===== src/rtl/uart_tx_buffered.sv =====
// -----------------------------------------------------------------------------
// uart_tx_buffered
//   Buffered 8N1 UART transmitter. CPU writes are queued in a small FIFO and
//   serialised LSB first on uart_tx. An optional even-parity bit can be placed
//   between D7 and the stop bit. When the stop bit ends and another byte is
//   waiting, the next start bit follows immediately, with no idle cycle.
//
// Parameters
//   BAUD_DIV    sysclk cycles per bit (2..65535)
//   FIFO_DEPTH  FIFO entries, power of two (2..16)
//   PARITY_EN   1 = insert even-parity bit after D7
//
// Ports
//   sysclk    in   clock, all logic on the rising edge
//   reset     in   synchronous, active-high; aborts any frame, empties the FIFO
//   tx_data   in   [7:0] byte to enqueue
//   tx_wr     in   write strobe, one byte per cycle while high
//   tx_full   out  FIFO holds FIFO_DEPTH entries (registered)
//   tx_empty  out  FIFO holds no entries (registered)
//   tx_level  out  [4:0] FIFO occupancy (registered)
//   tx_busy   out  transmitter is not idle (registered)
//   tx_ovf    out  one-cycle pulse after a write was dropped because the FIFO was full
//   uart_tx   out  serial line, idle high (registered)
// -----------------------------------------------------------------------------
module uart_tx_buffered #(
    parameter int BAUD_DIV   = 5208,
    parameter int FIFO_DEPTH = 8,
    parameter int PARITY_EN  = 0
) (
    input  logic       sysclk,
    input  logic       reset,
    input  logic [7:0] tx_data,
    input  logic       tx_wr,
    output logic       tx_full,
    output logic       tx_empty,
    output logic [4:0] tx_level,
    output logic       tx_busy,
    output logic       tx_ovf,
    output logic       uart_tx
);

    localparam int               PTR_W     = $clog2(FIFO_DEPTH);
    localparam logic [15:0]      BAUD_LAST = 16'(BAUD_DIV - 1);
    localparam logic [4:0]       DEPTH_L   = 5'(FIFO_DEPTH);
    localparam logic [PTR_W-1:0] PTR_ONE   = PTR_W'(1);
    localparam logic             PAR_ON    = (PARITY_EN != 0);

    typedef enum logic [2:0] {
        ST_IDLE   = 3'd0,
        ST_START  = 3'd1,
        ST_DATA   = 3'd2,
        ST_PARITY = 3'd3,
        ST_STOP   = 3'd4
    } state_t;

    // Even parity: the bit that makes the total count of ones even.
    function automatic logic even_parity(input logic [7:0] d);
        return ^d;
    endfunction

    // FIFO storage and pointers
    logic [7:0]       mem_r [FIFO_DEPTH];
    logic [PTR_W-1:0] wr_ptr_r;
    logic [PTR_W-1:0] rd_ptr_r;

    // Transmitter state
    state_t      state_r;
    state_t      state_nx;
    logic [15:0] baud_cnt_r;
    logic [15:0] baud_cnt_nx;
    logic [2:0]  bit_idx_r;
    logic [2:0]  bit_idx_nx;
    logic [7:0]  shift_r;
    logic [7:0]  shift_nx;
    logic        parity_r;
    logic        parity_nx;
    logic        line_nx;
    logic        busy_nx;

    // Handshake / flag helpers
    logic        push_s;
    logic        pop_s;
    logic        ovf_s;
    logic        bit_end_s;
    logic [7:0]  head_s;
    logic [4:0]  level_nx;

    // Flags used here are the registered ones, so a write that arrives while
    // the FIFO is full is rejected even if a pop happens on the same edge.
    assign push_s    = tx_wr && !tx_full;
    assign ovf_s     = tx_wr && tx_full;
    assign bit_end_s = (baud_cnt_r == BAUD_LAST);
    assign head_s    = mem_r[rd_ptr_r];

    // Next-state and datapath decode for the serialiser
    always_comb begin
        state_nx    = state_r;
        baud_cnt_nx = baud_cnt_r;
        bit_idx_nx  = bit_idx_r;
        shift_nx    = shift_r;
        parity_nx   = parity_r;
        line_nx     = uart_tx;
        pop_s       = 1'b0;

        case (state_r)
            ST_IDLE: begin
                if (!tx_empty) begin
                    pop_s       = 1'b1;
                    shift_nx    = head_s;
                    parity_nx   = even_parity(head_s);
                    line_nx     = 1'b0;
                    baud_cnt_nx = 16'd0;
                    state_nx    = ST_START;
                end else begin
                    line_nx     = 1'b1;
                    baud_cnt_nx = 16'd0;
                end
            end

            ST_START: begin
                if (bit_end_s) begin
                    line_nx     = shift_r[0];
                    bit_idx_nx  = 3'd0;
                    baud_cnt_nx = 16'd0;
                    state_nx    = ST_DATA;
                end else begin
                    baud_cnt_nx = baud_cnt_r + 16'd1;
                end
            end

            ST_DATA: begin
                if (bit_end_s) begin
                    baud_cnt_nx = 16'd0;
                    if (bit_idx_r == 3'd7) begin
                        if (PAR_ON) begin
                            line_nx  = parity_r;
                            state_nx = ST_PARITY;
                        end else begin
                            line_nx  = 1'b1;
                            state_nx = ST_STOP;
                        end
                    end else begin
                        bit_idx_nx = bit_idx_r + 3'd1;
                        line_nx    = shift_r[bit_idx_r + 3'd1];
                    end
                end else begin
                    baud_cnt_nx = baud_cnt_r + 16'd1;
                end
            end

            ST_PARITY: begin
                if (bit_end_s) begin
                    line_nx     = 1'b1;
                    baud_cnt_nx = 16'd0;
                    state_nx    = ST_STOP;
                end else begin
                    baud_cnt_nx = baud_cnt_r + 16'd1;
                end
            end

            ST_STOP: begin
                if (bit_end_s) begin
                    baud_cnt_nx = 16'd0;
                    // Chain straight into the next start bit when data is waiting.
                    if (!tx_empty) begin
                        pop_s     = 1'b1;
                        shift_nx  = head_s;
                        parity_nx = even_parity(head_s);
                        line_nx   = 1'b0;
                        state_nx  = ST_START;
                    end else begin
                        line_nx   = 1'b1;
                        state_nx  = ST_IDLE;
                    end
                end else begin
                    baud_cnt_nx = baud_cnt_r + 16'd1;
                end
            end

            default: begin
                state_nx    = ST_IDLE;
                line_nx     = 1'b1;
                baud_cnt_nx = 16'd0;
                bit_idx_nx  = 3'd0;
            end
        endcase

        busy_nx = (state_nx != ST_IDLE);
    end

    // FIFO occupancy after this edge's push/pop
    always_comb begin
        case ({push_s, pop_s})
            2'b10:   level_nx = tx_level + 5'd1;
            2'b01:   level_nx = tx_level - 5'd1;
            default: level_nx = tx_level;
        endcase
    end

    // FIFO data array write port (contents need no reset; pointers define validity)
    always_ff @(posedge sysclk) begin
        if (!reset && push_s) begin
            mem_r[wr_ptr_r] <= tx_data;
        end
    end

    // FIFO pointers, flags and overflow pulse
    always_ff @(posedge sysclk) begin
        if (reset) begin
            wr_ptr_r <= '0;
            rd_ptr_r <= '0;
            tx_level <= 5'd0;
            tx_empty <= 1'b1;
            tx_full  <= 1'b0;
            tx_ovf   <= 1'b0;
        end else begin
            if (push_s) begin
                wr_ptr_r <= wr_ptr_r + PTR_ONE;
            end
            if (pop_s) begin
                rd_ptr_r <= rd_ptr_r + PTR_ONE;
            end
            tx_level <= level_nx;
            tx_empty <= (level_nx == 5'd0);
            tx_full  <= (level_nx == DEPTH_L);
            tx_ovf   <= ovf_s;
        end
    end

    // Serialiser state register and registered line/busy outputs
    always_ff @(posedge sysclk) begin
        if (reset) begin
            state_r    <= ST_IDLE;
            baud_cnt_r <= 16'd0;
            bit_idx_r  <= 3'd0;
            shift_r    <= 8'd0;
            parity_r   <= 1'b0;
            uart_tx    <= 1'b1;
            tx_busy    <= 1'b0;
        end else begin
            state_r    <= state_nx;
            baud_cnt_r <= baud_cnt_nx;
            bit_idx_r  <= bit_idx_nx;
            shift_r    <= shift_nx;
            parity_r   <= parity_nx;
            uart_tx    <= line_nx;
            tx_busy    <= busy_nx;
        end
    end

endmodule


===== config.mk =====
export PLATFORM = asap7
export DESIGN_NAME = uart_tx_buffered
export DESIGN_NICKNAME = d
export VERILOG_FILES = /design/src/rtl/uart_tx_buffered.sv
export SDC_FILE = /design/constraint.sdc
export NUM_CORES = 1
export LEC_CHECK = 0
export CAP_MARGIN = 20
export CORE_AREA = 1 1 13.7 13.9
export CORNER = BC
export CTS_CLUSTER_DIAMETER = 8
export DETAILED_ROUTE_END_ITERATION = 16
export DIE_AREA = 0 0 14.7 14.9
export DONT_BUFFER_PORTS = 1
export PLACE_DENSITY = 0.77
export SLEW_MARGIN = 20
export SYNTH_ARGS = -nofsm -noshare
export SYNTH_HDL_FRONTEND = slang
export SYNTH_SLANG_ARGS = --single-unit

===== constraint.sdc =====
# times in ps, capacitances in fF
create_clock -name sysclk -period 330 [get_ports sysclk]
set_clock_uncertainty 5 [all_clocks]
set_input_delay 33 -clock sysclk [delete_from_list [all_inputs] [get_ports sysclk]]
set_output_delay 33 -clock sysclk [all_outputs]
set_load 0.5 [all_outputs]

; ---- After elaboration in Yosys (flattened, before gate mapping)
; Memories as Yosys holds them, arrays and structs flattened. A register that Yosys moved wholly into a read port is not among the register bits.
; Cells that the tools add are included.
[totals]
regBits = 46
ram_bits = 64
n_memories = 1
[memory_table]
columns = name, words, width, rd, rd_clocked_by_memory_dff, write_ports, line_no
row1 = mem_r, 8, 8, 1, 1, 1, 62  ; logic [7:0] mem_r [FIFO_DEPTH];
[classes]
add_sub_neg = 6
magnitude_cmp = 1
eq_ne = 14
mux = 32
n_bitwise = 2
n_reduce_logical = 15
[ops]
columns = operator, n
row1 = $mux W3, 11
row2 = $add A16 B1 Y16 const B, 1
row3 = $eq A16 B13 Y1 const B, 1
row4 = $mux W8, 2
row5 = $pmux W8 S2, 1
row6 = $pmux W3 S5, 1
row7 = $mux W1, 12
row8 = $ne A2 B2 Y1 const B, 5
row9 = $pmux W5 S2, 1
row10 = $add A3 B1 Y3 const B, 3
row11 = $pmux W3 S3, 1
row12 = $reduce_and A4 Y1, 2
row13 = $eq A3 B2 Y1 const B, 2
row14 = $eq A3 B3 Y1 const B, 2
row15 = $reduce_or A3 Y1, 2
row16 = $add A5 B1 Y5 const B, 1
row17 = $eq A5 B4 Y1 const B, 1
row18 = $logic_not A5 Y1, 1
row19 = $pmux W1 S5, 1
row20 = $sub A5 B1 Y5 const B, 1
row21 = $lt A3 B4 Y1 const B, 1
row22 = $reduce_or A4 Y1, 1
row23 = $bmux W1 S3, 1
row24 = $eq A3 B1 Y1 const B, 1
row25 = other kinds (10), 14

; ---- Depth between registers and ports, before layout
; Gate-level depths: netlist of run 1.
[logic_depth]
depth_word = 6
depth_mapped = 13
depth_no_buf = 12

; ---- Worst setup path after synthesis of run 1
; OpenSTA, ideal clock, no wires.
[synth_timing]
path_type = register -> register
from = register baud_cnt_r[0]
to = register tx_full
setup_ps = 15.4
t_arrival_ps = 346.4
t_required_ps = 309.6
slack_ps = -36.9
stages_incl_launch_ff = 13
path_buffers = 0
path_cell_list = DFFHQNx1 > OR4x1 > OR5x1 > OA31x2 > OR3x1 > INVx1 > FAx1 > AND4x1 > AND4x1 > AO211x2 > AO31x2 > AND3x1 > AND4x1
[synth_via]
elab_chain_len = 6
elab_cells_between_ends = 7
[synth_lines]
columns = element, line_no
row1 = from (decl), 69  ; logic [15:0] baud_cnt_r;
row2 = from (signal assigned), 242  ; baud_cnt_r <= baud_cnt_nx;
row3 = $eq A16 B13 Y1 *, 92  ; assign bit_end_s = (baud_cnt_r == BAUD_LAST);
row4 = $mux W1 *, 162  ; if (bit_end_s) begin
row5 = $pmux W1 S2 *, 105  ; case (state_r)
row6 = $eq A2 B1 Y1 or $eq A2 B2 Y1 (tied branches), 193  ; case ({push_s, pop_s})
row7 = $pmux W5 S2 *, 193
row8 = $eq A5 B4 Y1 *, 225  ; tx_full <= (level_nx == DEPTH_L);
row9 = to (signal assigned), 225
row10 = to (decl), 34  ; output logic tx_full,
; Mark *: on every way between the ends. The rest lies on a longest branch, timed or not.
; A chain may end at the register's enable or synchronous reset.

; ---- Worst setup path in the final report of run 1
; Ends and elaborated chain as after synthesis.

==> flow_metrics.py, run 1 <==
metrics = {
    "yosys": {
        "syn_nets": 636,
        "synth_top_area_cell": "DFFHQNx1",
        "synth_area_per_cell_sq_um": 0.1268,
        "synth_comb_area_leader": "simple AND/OR/NAND/NOR gates",
        "synth-main-ff-cell": "DFFHQNx1",
        "yosys.area_share.adder_pct": 0.2581,
        "yosys-top-cells-area": "DFFHQNx1 42%, NAND2x1 13%, OA21x2 7.4%, OA211x2 5.3%, AND3x1 3.9%",
        "ys_ff_latch": 113,
        "synth-xor-area-share_pct": 2.452,
        "syn_area_sq_um": 79.10,
        "async_flop_share_pct": 0,
        "synth-simple-area-share_pct": 28.77,
        "synth_cell_types": 36,
        "yosys.area.top_type_share_pct": 41.66,
        "synth_compound_area_share_pct": 19.65,
        "yosysSeqAreaShare_pct": 41.66,
        "netlist_instances": 624,
        "yosys_warnings": 1,
    },
    "pwr": {
        "pwr_density_cell_nw_per_um2": 24120,
        "pwr-share-comb_pct": 32.2,
        "finalPower_mw": 2.217,
        "intPower_mw": 1.588,
        "seqPwrFrac_pct": 37.0,
        "ir_drop_uv": 5381,
        "switchingPower_mw": 0.6290,
        "clockPowerShare_pct": 30.8,
        "p_leak_nw": 63.42,
        "swShare_pct": 28.37,
    },
    "floorplan": {
        "fp.dieW_microns": 14.70,
        "coreArea_sq_um": 160.4,
        "rows": 47,
        "dieArea_sq_um": 219.0,
        "io_pins": 21,
        "die_height_microns": 14.90,
        "initial_utilization_pct": 49.33,
    },
    "cells_and_area": {
        "mostFrequentLayoutCell": "NAND2x1",
        "drive_above_1_share_pct": 37.57,
        "finish.instance_area_sq_um": 91.94,
        "syn_to_final_growth_pct": 16.24,
        "final_util_pct": 57.34,
        "antenna_cells": 0,
        "layout_common_cells": "116 x NAND2x1, 111 x DFFHQNx1, 66 x INVx1",
        "final_cells": 802,
        "nNetsFinal": 707,
    },
    "route": {
        "drcViolationCount": 0,
        "drt_iter0_markers": 103,
        "viasPerCell": 6.818,
        "drt_wl_total_microns": 1440,
        "wire_per_inst_microns": 1.796,
        "first_pass_iters": 4,
        "antenna_left": 0,
        "num_vias": 5468,
    },
    "worst_setup_path": {
        "cp_top_family": "simple AND/OR/NAND/NOR gates",
        "slowest_stage": "FAx1",
        "critPathBufInv": 2,
        "end_kind": "flop",
        "critPathKind": "reg -> reg",
        "cp.arrival_ps": 405,
        "setup.worst_path.start_class": "flop",
        "critPathMaxFanout": 4,
        "r2r-start": "baud_cnt_r[0]",
        "crit_chain": "OR4x1 > OR5x1 > OA31x2 > OR3x1 > INVx2 > FAx1 > BUFx3 > AND4x1 > AND4x1 > AO211x2 > AO31x2 > AND3x1 > AND4x1",
        "critPathMostFrequentCell": "AND4x1",
        "critPathMaxStageDelay_ps": 42,
        "worstSetupStartpoint": "baud_cnt_r[0]",
        "required_ps": 375,
    },
    "placed_design": {
        "pre_cts_ws_ps": -28.56,
        "place_congestion": 0.5552,
        "dpl-instance-area_sq_um": 81.34,
        "portBuffers": 0,
        "hpwl_microns": 905.1,
        "numPlacedInstances": 705,
    },
    "sta": {
        "slew_violations": 0,
        "timing.fmax_ghz": 2.782,
        "fin_crit_sh_pct": 108.9,
        "fin_hold_ws_ps": 2.385,
        "hold_violations": 0,
        "worst_slew_pin_slew_ps": 131.8,
        "fin_crit_ps": 359.4,
        "setup_viol": 2,
        "setup_slack_ps": -29.40,
        "slew_headroom_pct": 58.81,
        "rsz0062_at_grt": "true",
        "finalSetupTns_ps": -51.30,
    },
    "clock_tree": {
        "numCtsBuffers": 17,
        "htree_num_levels": 4,
        "cts.clk_slew.worst_paths_ps": 10,
        "clk_path_buf_depth": 2,
        "root_buffer": "BUFx4",
        "cts_tree": "done",
        "clock_latency_ps": 61,
        "clock-sinks": 113,
    },
    "hold_path": {
        "min_from": "tx_wr",
        "hp-class": "in -> reg",
    },
    "global_route": {
        "grt_pass1_vias": 5145,
        "grt_max_degree": 65,
        "grt_pass1_wl_microns": 2346,
        "overflow": 0,
        "track_usage_pct": 8.250,
    },
    "run": {
        "cap_viol_max_count": 0,
    },
    "outcome": {
        "run_status": "complete, but fails checks",
        "violations": "negative setup slack",
    },
}
[registers in the layout, summed over array words and instances (netlist names), 3 cells and up, named ones only]
register    count
baud_cnt_r     16
bit_idx_r       3
mem_r          64
rd_ptr_r        3
shift_r         8
state_r         3
tx_level        5
wr_ptr_r        3
[cell type report]
type                    count  area, sq um
well taps                  94        2.741
flip-flops and latches    113        32.98
fillers                   764        68.41
inverters                  67        2.945
repair buffers             90        7.071
clock buffers              27        5.395
multi-input cells         406        40.44
clock inverters             5       0.3645
[power by group through the flow]
stage	sequential (mW)	combinational (mW)	clock, mW
after floorplan	0.825	0.594	0
after CTS	0.820	0.702	0.686
after detailed placement	0.835	0.636	0
final	0.820	0.714	0.684
after global routing	0.826	0.741	0.708
after global placement	0.834	0.629	0
[worst paths after layout]
| kind | slack, ps | endpoint | cells past startpoint |
|---|---|---|---|
| max | -29 | tx_full | 13 |
| min | 2 | wr_ptr_r[0] | 3 |
| max reg2reg | -29 | tx_full | 13 |
| min reg2reg | 31 | uart_tx | 1 |
[what timing repair did]
| item | CTS | global route |
|---|---|---|
| setup endpoints to repair | 2 | 3 |
| gates resized for setup | 0 | 3 |
| setup buffers | 3 | 1 |
| hold buffers | 56 | 5 |
| endpoints found under the hold margin | 77 | 4 |
[synthesized netlist by cell type (2+ instances only)]
library cell and n:
OA211x2 36, OA21x2 57, AOI21x1 4, OR2x2 4, AND2x2 18, NAND2x1 116
INVx1 67, OAI21x1 5, XOR2x2 2, OR4x1 4, XNOR2x2 9, AND3x1 35
AO31x2 3, OR5x1 4, AND4x1 7, DFFHQNx1 113, OR2x4 4, AND5x1 3
NAND3x1 2, NOR2x1 15, AO21x1 31, OR3x1 34, BUFx2 38
[worst register-to-register path, stage by stage, from the launching register on]
cell	delay (ps)
DFFHQNx2	42
OR4x1	24
OR5x1	35
OA31x2	22
OR3x1	25
INVx2	9
FAx1	42
BUFx3	20
AND4x1	23
AND4x1	24
AO211x2	18
AO31x2	17
AND3x1	22
AND4x1	23
[cells by family after synthesis]
group | count (synthesis)
buffers and inverters | 105
flip-flops | 113
AO/OA/AOI/OAI | 142
AND/OR/NAND/NOR | 251
XOR/XNOR | 12
adder cells (fa/ha/maj) | 1
[routing by layer]
layer | vias to the layer above | part of all wire [%] | wire length [microns] | GRT usage [%]
M2 | 2987 | 39 | 556 | 18.15
M3 | 230 | 53 | 761 | 17.43
M4 | 24 | 7.4 | 107 | 2.720
M1 | 2227 | - | - | -
M5 | 0 | 1.1 | 16 | 1.600
M6 | 0 | 0 | 0 | 0
M7 | - | 0 | 0 | 0
(Power assumes the default switching activity.)
==> run 2, diff against run 1 <==
Settings changed: CORE_AREA 1 1 13.7 13.9 to 1 1 13.9 14.1, DIE_AREA 0 0 14.7 14.9 to 0 0 14.9 15.1, PLACE_DENSITY 0.77 to 0.76.
==> run 2 against run 1 <==
Effect of this change:
- the run still ends with negative setup slack unresolved
- wire length decreased by 0.28%
- setup slack got worse by 3.7 ps
- via count about the same
- critical path depth unchanged
- clock-buffer cell count decreased by 4
- critical endpoint unchanged
- largest cell class unchanged
- largest power group unchanged
- highest routed layer unchanged
==> flow_metrics.py, run 2 (synthesis results as in run 1) <==
metrics = {
    "sta": {
        "hold_violations": 0,
        "rsz0062_at_grt": "true",
        "slew_headroom_pct": 62.57,
        "finalSetupTns_ps": -58.74,
        "setup_viol": 2,
        "setup_slack_ps": -33.14,
        "timing.fmax_ghz": 2.754,
        "fin_crit_sh_pct": 110.0,
        "slew_violations": 0,
        "fin_crit_ps": 363.1,
        "worst_slew_pin_slew_ps": 119.8,
    },
    "worst_setup_path": {
        "worstSetupEndpoint": "tx_full",
        "r2r.worst_path.cells": 13,
        "critPathMaxFanout": 3,
        "crit_cells": 13,
        "critPathMostFrequentCell": "AND4x1",
        "critPathBufInv": 2,
        "r2r_slack_ps": -33,
        "r2r_end": "tx_full",
        "critPathMaxStageDelay_ps": 43,
        "crit_chain": "OR4x1 > OR5x1 > OA31x2 > OR3x1 > INVx2 > FAx1 > BUFx3 > AND4x1 > AND4x1 > AO211x2 > AO31x2 > AND3x4 > AND4x1",
        "cp.arrival_ps": 409,
        "critPathKind": "reg -> reg",
        "required_ps": 376,
        "setup.worst_path.start_class": "flop",
        "r2r-start": "baud_cnt_r[0]",
        "slowest_stage": "FAx1",
        "end_kind": "flop",
        "worstSetupStartpoint": "baud_cnt_r[0]",
        "cp_top_family": "simple AND/OR/NAND/NOR gates",
    },
    "route": {
        "viasPerCell": 6.769,
        "antenna_left": 0,
        "num_vias": 5469,
        "drcViolationCount": 0,
        "first_pass_iters": 4,
        "drt_wl_total_microns": 1436,
        "drt_iter0_markers": 128,
        "wire_per_inst_microns": 1.777,
    },
    "placed_design": {
        "hpwl_microns": 913.1,
        "portBuffers": 0,
        "place_congestion": 0.5582,
        "dpl-instance-area_sq_um": 81.58,
    },
    "outcome": {
        "violations": "negative setup slack",
        "run_status": "complete, but fails checks",
    },
    "floorplan": {
        "dieArea_sq_um": 225.0,
        "coreArea_sq_um": 166.6,
        "rows": 48,
        "die_height_microns": 15.10,
        "initial_utilization_pct": 47.49,
        "io_pins": 21,
        "fp.dieW_microns": 14.90,
    },
    "cells_and_area": {
        "largest_reg_flops": 64,
        "mostFrequentLayoutCell": "NAND2x1",
        "drive_above_1_share_pct": 38.06,
        "nNetsFinal": 711,
        "regMostFlops": "mem_r",
        "syn_to_final_growth_pct": 16.79,
        "finish.instance_area_sq_um": 92.38,
        "num-fill-cells": 771,
        "reg_top3": "mem_r: 64 flops, baud_cnt_r: 16 flops, shift_r: 8 flops",
        "antenna_cells": 0,
        "layout_common_cells": "116 x NAND2x1, 111 x DFFHQNx1, 66 x INVx1",
    },
    "global_route": {
        "track_usage_pct": 7.979,
        "grt_max_degree": 28,
        "grt_pass1_vias": 5064,
        "overflow": 0,
        "grt_pass1_wl_microns": 2323,
    },
    "clock_tree": {
        "numCtsBuffers": 17,
        "clock_latency_ps": 62,
        "clk_path_buf_depth": 2,
        "cts.clk_slew.worst_paths_ps": 11,
        "cts_tree": "done",
        "root_buffer": "BUFx4",
        "htree_num_levels": 4,
        "clock-sinks": 113,
    },
    "hold_path": {
        "hp-class": "in -> reg",
    },
    "run": {
        "cap_viol_max_count": 0,
    },
    "pwr": {
        "pwr_density_cell_nw_per_um2": 23970,
        "p_leak_nw": 63.94,
        "ir_drop_uv": 6098,
    },
}
[run 2: worst min-delay path by stage]
stage                    start     endpoint  slack [ps]  cells after the start
floorplan                tx_wr       tx_ovf          28                      1
global placement         reset  tx_level[4]          26                      1
detailed placement       reset  tx_level[4]          26                      1
CTS                 tx_data[5]  mem_r[2][5]           1                      3
global route        tx_data[1]  mem_r[1][1]         0.4                      3
finish              tx_data[1]  mem_r[1][1]           2                      3
[run 2: cell type report]
class,count,area [sq um],share of cell area (%)
flip-flops and latches,113,32.98,35.70
repair buffers,94,7.392,8.002
clock inverters,9,0.7582,0.8207
multi-input cells,406,40.56,43.91
clock buffers,23,4.943,5.350
well taps,96,2.799,3.030
inverters,67,2.945,3.188
[run 2: per-layer routing]
layer  GRT usage [%]  wire length [microns]  up-vias
M1                 -                      -     2235
M2             18.01                    568     2944
M3             16.05                    716      265
M4             2.841                    135       25
M5             1.855                     16        0
M6                 0                      0        0
M7                 0                      0        -
[run 2: tightest hold or removal path, delay by kind of cell]
kind / cells / cell delay, ps
AO/OA/AOI/OAI: 1 / 18
buffers and inverters: 2 / 28
[run 2: timing repair]
action	4_1_cts	5_1_grt
hold buffers	57	4
endpoints found under the setup margin	2	3
pin swaps	0	6
setup buffers	0	6
endpoints found under the hold margin	77	8
resized for setup	0	2
[run 2: power breakdown]
part / internal [mW] / switching (mW)
Sequential: 0.729 / 0.101
Combinational: 0.402 / 0.304
Clock: 0.437 / 0.240
Total: 1.57 / 0.645
[run 2: stage by stage]
stage / hold WS, ps / setup slack (ps) / util [%] / std cells / power [mW]
4_1_cts: 1.040 / -27.80 / 54.89 / 798 / 2.188
6_report: 2.314 / -33.14 / 55.46 / 808 / 2.214
3_5_place_dp: 25.67 / -29.68 / 48.98 / 709 / 1.471
5_1_grt: 0.4209 / -38.88 / 55.46 / 808 / 2.275
2_1_floorplan: 28.01 / -30.99 / - / 624 / 1.420
3_3_place_gp: 25.59 / -23.15 / 48.98 / 709 / 1.464
==> run 3, diff against run 2 <==
Settings changed: CORE_AREA 1 1 13.9 14.1 to 1 1 15.2 15.4, DIE_AREA 0 0 14.9 15.1 to 0 0 16.2 16.4, PLACE_DENSITY 0.76 to unset, PLACE_DENSITY_LB_ADDON set to 0.05.
==> run 3 against run 2 <==
Effect of this change:
- the flow still finishes with violations (negative setup slack)
- fmax increased by 5.0%
- via count decreased by 3.7%
- sequential cell count unchanged
- critical path depth unchanged
- setup slack improved by 17 ps
- wire length increased by 7.7%
- die area increased by 18%
==> flow_metrics.py, run 3 (synthesis results as in run 1) <==
metrics = {
    "cells_and_area": {
        "nNetsFinal": 694,
        "largest_reg_flops": 64,
        "finish.instance_area_sq_um": 92.63,
        "num-fill-cells": 991,
        "drive_above_1_share_pct": 36.40,
        "antenna_cells": 0,
        "multi_input_area_sq_um": 40.44,
        "syn_to_final_growth_pct": 17.11,
        "final_util_pct": 45.75,
        "reg_top3": "mem_r: 64 flops, baud_cnt_r: 16 flops, shift_r: 8 flops",
        "regMostFlops": "mem_r",
        "mostFrequentLayoutCell": "NAND2x1",
        "regArea_sq_um": 32.98,
        "layout_common_cells": "116 x NAND2x1, 111 x DFFHQNx1, 66 x INVx1",
    },
    "outcome": {
        "violations": "negative setup slack",
        "run_status": "complete, but fails checks",
    },
    "route": {
        "drt_iter0_markers": 91,
        "antenna_left": 0,
        "drcViolationCount": 0,
        "first_pass_iters": 3,
        "wire_per_inst_microns": 1.930,
        "drt_wl_total_microns": 1546,
        "wl_m4_microns": 76,
        "num_vias": 5265,
        "m3_length_microns": 766,
        "routedLengthm2_microns": 690,
        "viasPerCell": 6.573,
    },
    "floorplan": {
        "initial_utilization_pct": 39.07,
        "die_height_microns": 16.40,
        "rows": 53,
        "io_pins": 21,
        "dieArea_sq_um": 265.7,
        "coreArea_sq_um": 202.5,
        "fp.dieW_microns": 16.20,
    },
    "sta": {
        "slew_headroom_pct": 60.85,
        "slew_violations": 0,
        "hold_violations": 0,
        "rsz0062_at_grt": "true",
        "fin_crit_ps": 346.0,
        "setup_slack_ps": -15.97,
        "worst_slew_pin_slew_ps": 125.3,
        "timing.fmax_ghz": 2.890,
        "setup_viol": 2,
        "fin_crit_sh_pct": 104.8,
    },
    "pwr": {
        "pwr_density_cell_nw_per_um2": 25350,
        "switchingPower_mw": 0.6433,
        "pwr-share-comb_pct": 29.3,
        "seqPwrFrac_pct": 35.1,
        "swShare_pct": 27.39,
        "clockPowerShare_pct": 35.5,
        "finalPower_mw": 2.348,
        "intPower_mw": 1.705,
        "p_leak_nw": 64.00,
        "ir_drop_uv": 6769,
    },
    "global_route": {
        "busiest_layer": "M2",
        "track_usage_pct": 7.386,
        "overflow": 0,
        "grt_pass1_wl_microns": 2462,
        "grt_util_m2_pct": 17.16,
        "grt_util_m3_pct": 15.06,
        "grt.m4_usage_pct": 2.422,
        "grt_pass1_vias": 4936,
        "grt_max_degree": 35,
    },
    "worst_setup_path": {
        "critPathBufInv": 2,
        "critPathMaxFanout": 4,
        "critPathMostFrequentCell": "AND4x1",
        "r2r_end": "tx_full",
        "cp.arrival_ps": 393,
        "r2r_slack_ps": -16,
        "required_ps": 377,
        "cp_top_family": "simple AND/OR/NAND/NOR gates",
        "r2r-start": "baud_cnt_r[0]",
        "setup.worst_path.start_class": "flop",
        "r2r.worst_path.cells": 13,
        "crit_chain": "OR4x1 > OR5x1 > OA31x2 > OR3x1 > INVx2 > FAx1 > BUFx3 > AND4x1 > AND4x1 > AO211x2 > AO31x2 > AND3x1 > AND4x1",
        "critPathKind": "reg -> reg",
        "slowest_stage": "DFFHQNx2",
        "critPathMaxStageDelay_ps": 42,
        "end_kind": "flop",
    },
    "clock_tree": {
        "clk_path_buf_depth": 2,
        "clock-sinks": 113,
        "numCtsBuffers": 17,
        "cts.clk_slew.worst_paths_ps": 11,
        "root_buffer": "BUFx4",
        "cts_tree": "done",
        "htree_num_levels": 4,
        "clock_latency_ps": 61,
    },
    "placed_design": {
        "portBuffers": 0,
        "dpl-instance-area_sq_um": 81.81,
        "hpwl_microns": 1018,
        "pre_cts_ws_ps": -28.63,
        "place_congestion": 0.5426,
    },
    "run": {
        "cap_viol_max_count": 0,
    },
    "hold_path": {
        "min_from": "tx_data[2]",
        "hp-class": "in -> reg",
        "holdPathEnd": "mem_r[5][2]",
        "holdPathStages": 3,
    },
}
[run 3: changes by cell type in the layout (fill, tap and decap cells not counted)]
cell	change
BUFx12	+2
AND3x1	+1
INVx5	+1
AND3x4	-1
BUFx2	-15
BUFx24	+3
INVx3	-5
BUFx3	-1
BUFx6f	-1
INVx6	-1
[run 3: per-layer routing]
metal,vias up,share of wire [%]
M3,154,50
M7,-,0
M2,2900,45
M5,0,0.84
M1,2201,-
M6,0,0
M4,10,4.9
[run 3: worst max-delay path by stage]
stage                        from      end  slack (ps)  cells past startpoint
floorplan           baud_cnt_r[0]  tx_full         -31                     12
global placement    baud_cnt_r[0]  tx_full         -26                     12
detailed placement  baud_cnt_r[0]  tx_full         -29                     12
CTS                 baud_cnt_r[0]  tx_full         -22                     13
global route        baud_cnt_r[0]  tx_full         -25                     13
finish              baud_cnt_r[0]  tx_full         -16                     13
[run 3: worst register-to-register path: stages (launching register included)]
cell and delay, ps:
DFFHQNx2 42, OR4x1 25, OR5x1 34, OA31x2 21
OR3x1 24, INVx2 9, FAx1 35, BUFx3 19
AND4x1 23, AND4x1 23, AO211x2 17, AO31x2 17
AND3x1 21, AND4x1 23
[run 3: cell type report]
type	instances	area share (%)
tap	106	3.337
multi-input combinational	406	43.66
clock inverter	4	0.4093
timing repair buffer	77	6.548
clock buffer	28	7.256
sequential	113	35.61
inverter	67	3.180
[run 3: power by group through the flow]
| stage | Combinational [mW] | Sequential (mW) | Clock, mW |
|---|---|---|---|
| floorplan | 0.594 | 0.825 | 0 |
| global placement | 0.635 | 0.843 | 0 |
| detailed placement | 0.637 | 0.843 | 0 |
| CTS | 0.690 | 0.826 | 0.841 |
| global route | 0.725 | 0.833 | 0.859 |
| finish | 0.689 | 0.825 | 0.835 |
[run 3: stage by stage]
| step | cells | hold slack, ps | setup TNS [ps] |
|---|---|---|---|
| floorplan | 624 | 28.01 | -55.30 |
| global placement | 719 | 24.73 | -45.22 |
| detailed placement | 719 | 24.52 | -50.73 |
| CTS | 798 | 0.2787 | -38.30 |
| global route | 801 | 0.2482 | -45.77 |
| finish | 801 | 2.315 | -26.99 |
[run 3: what timing repair did]
item | CTS | global route
resized for setup | 1 | 0
endpoints found under the setup margin | 2 | 2
hold buffers | 44 | 2
endpoints found under the hold margin | 82 | 9
pin swaps | 3 | 3
setup buffers | 3 | 1
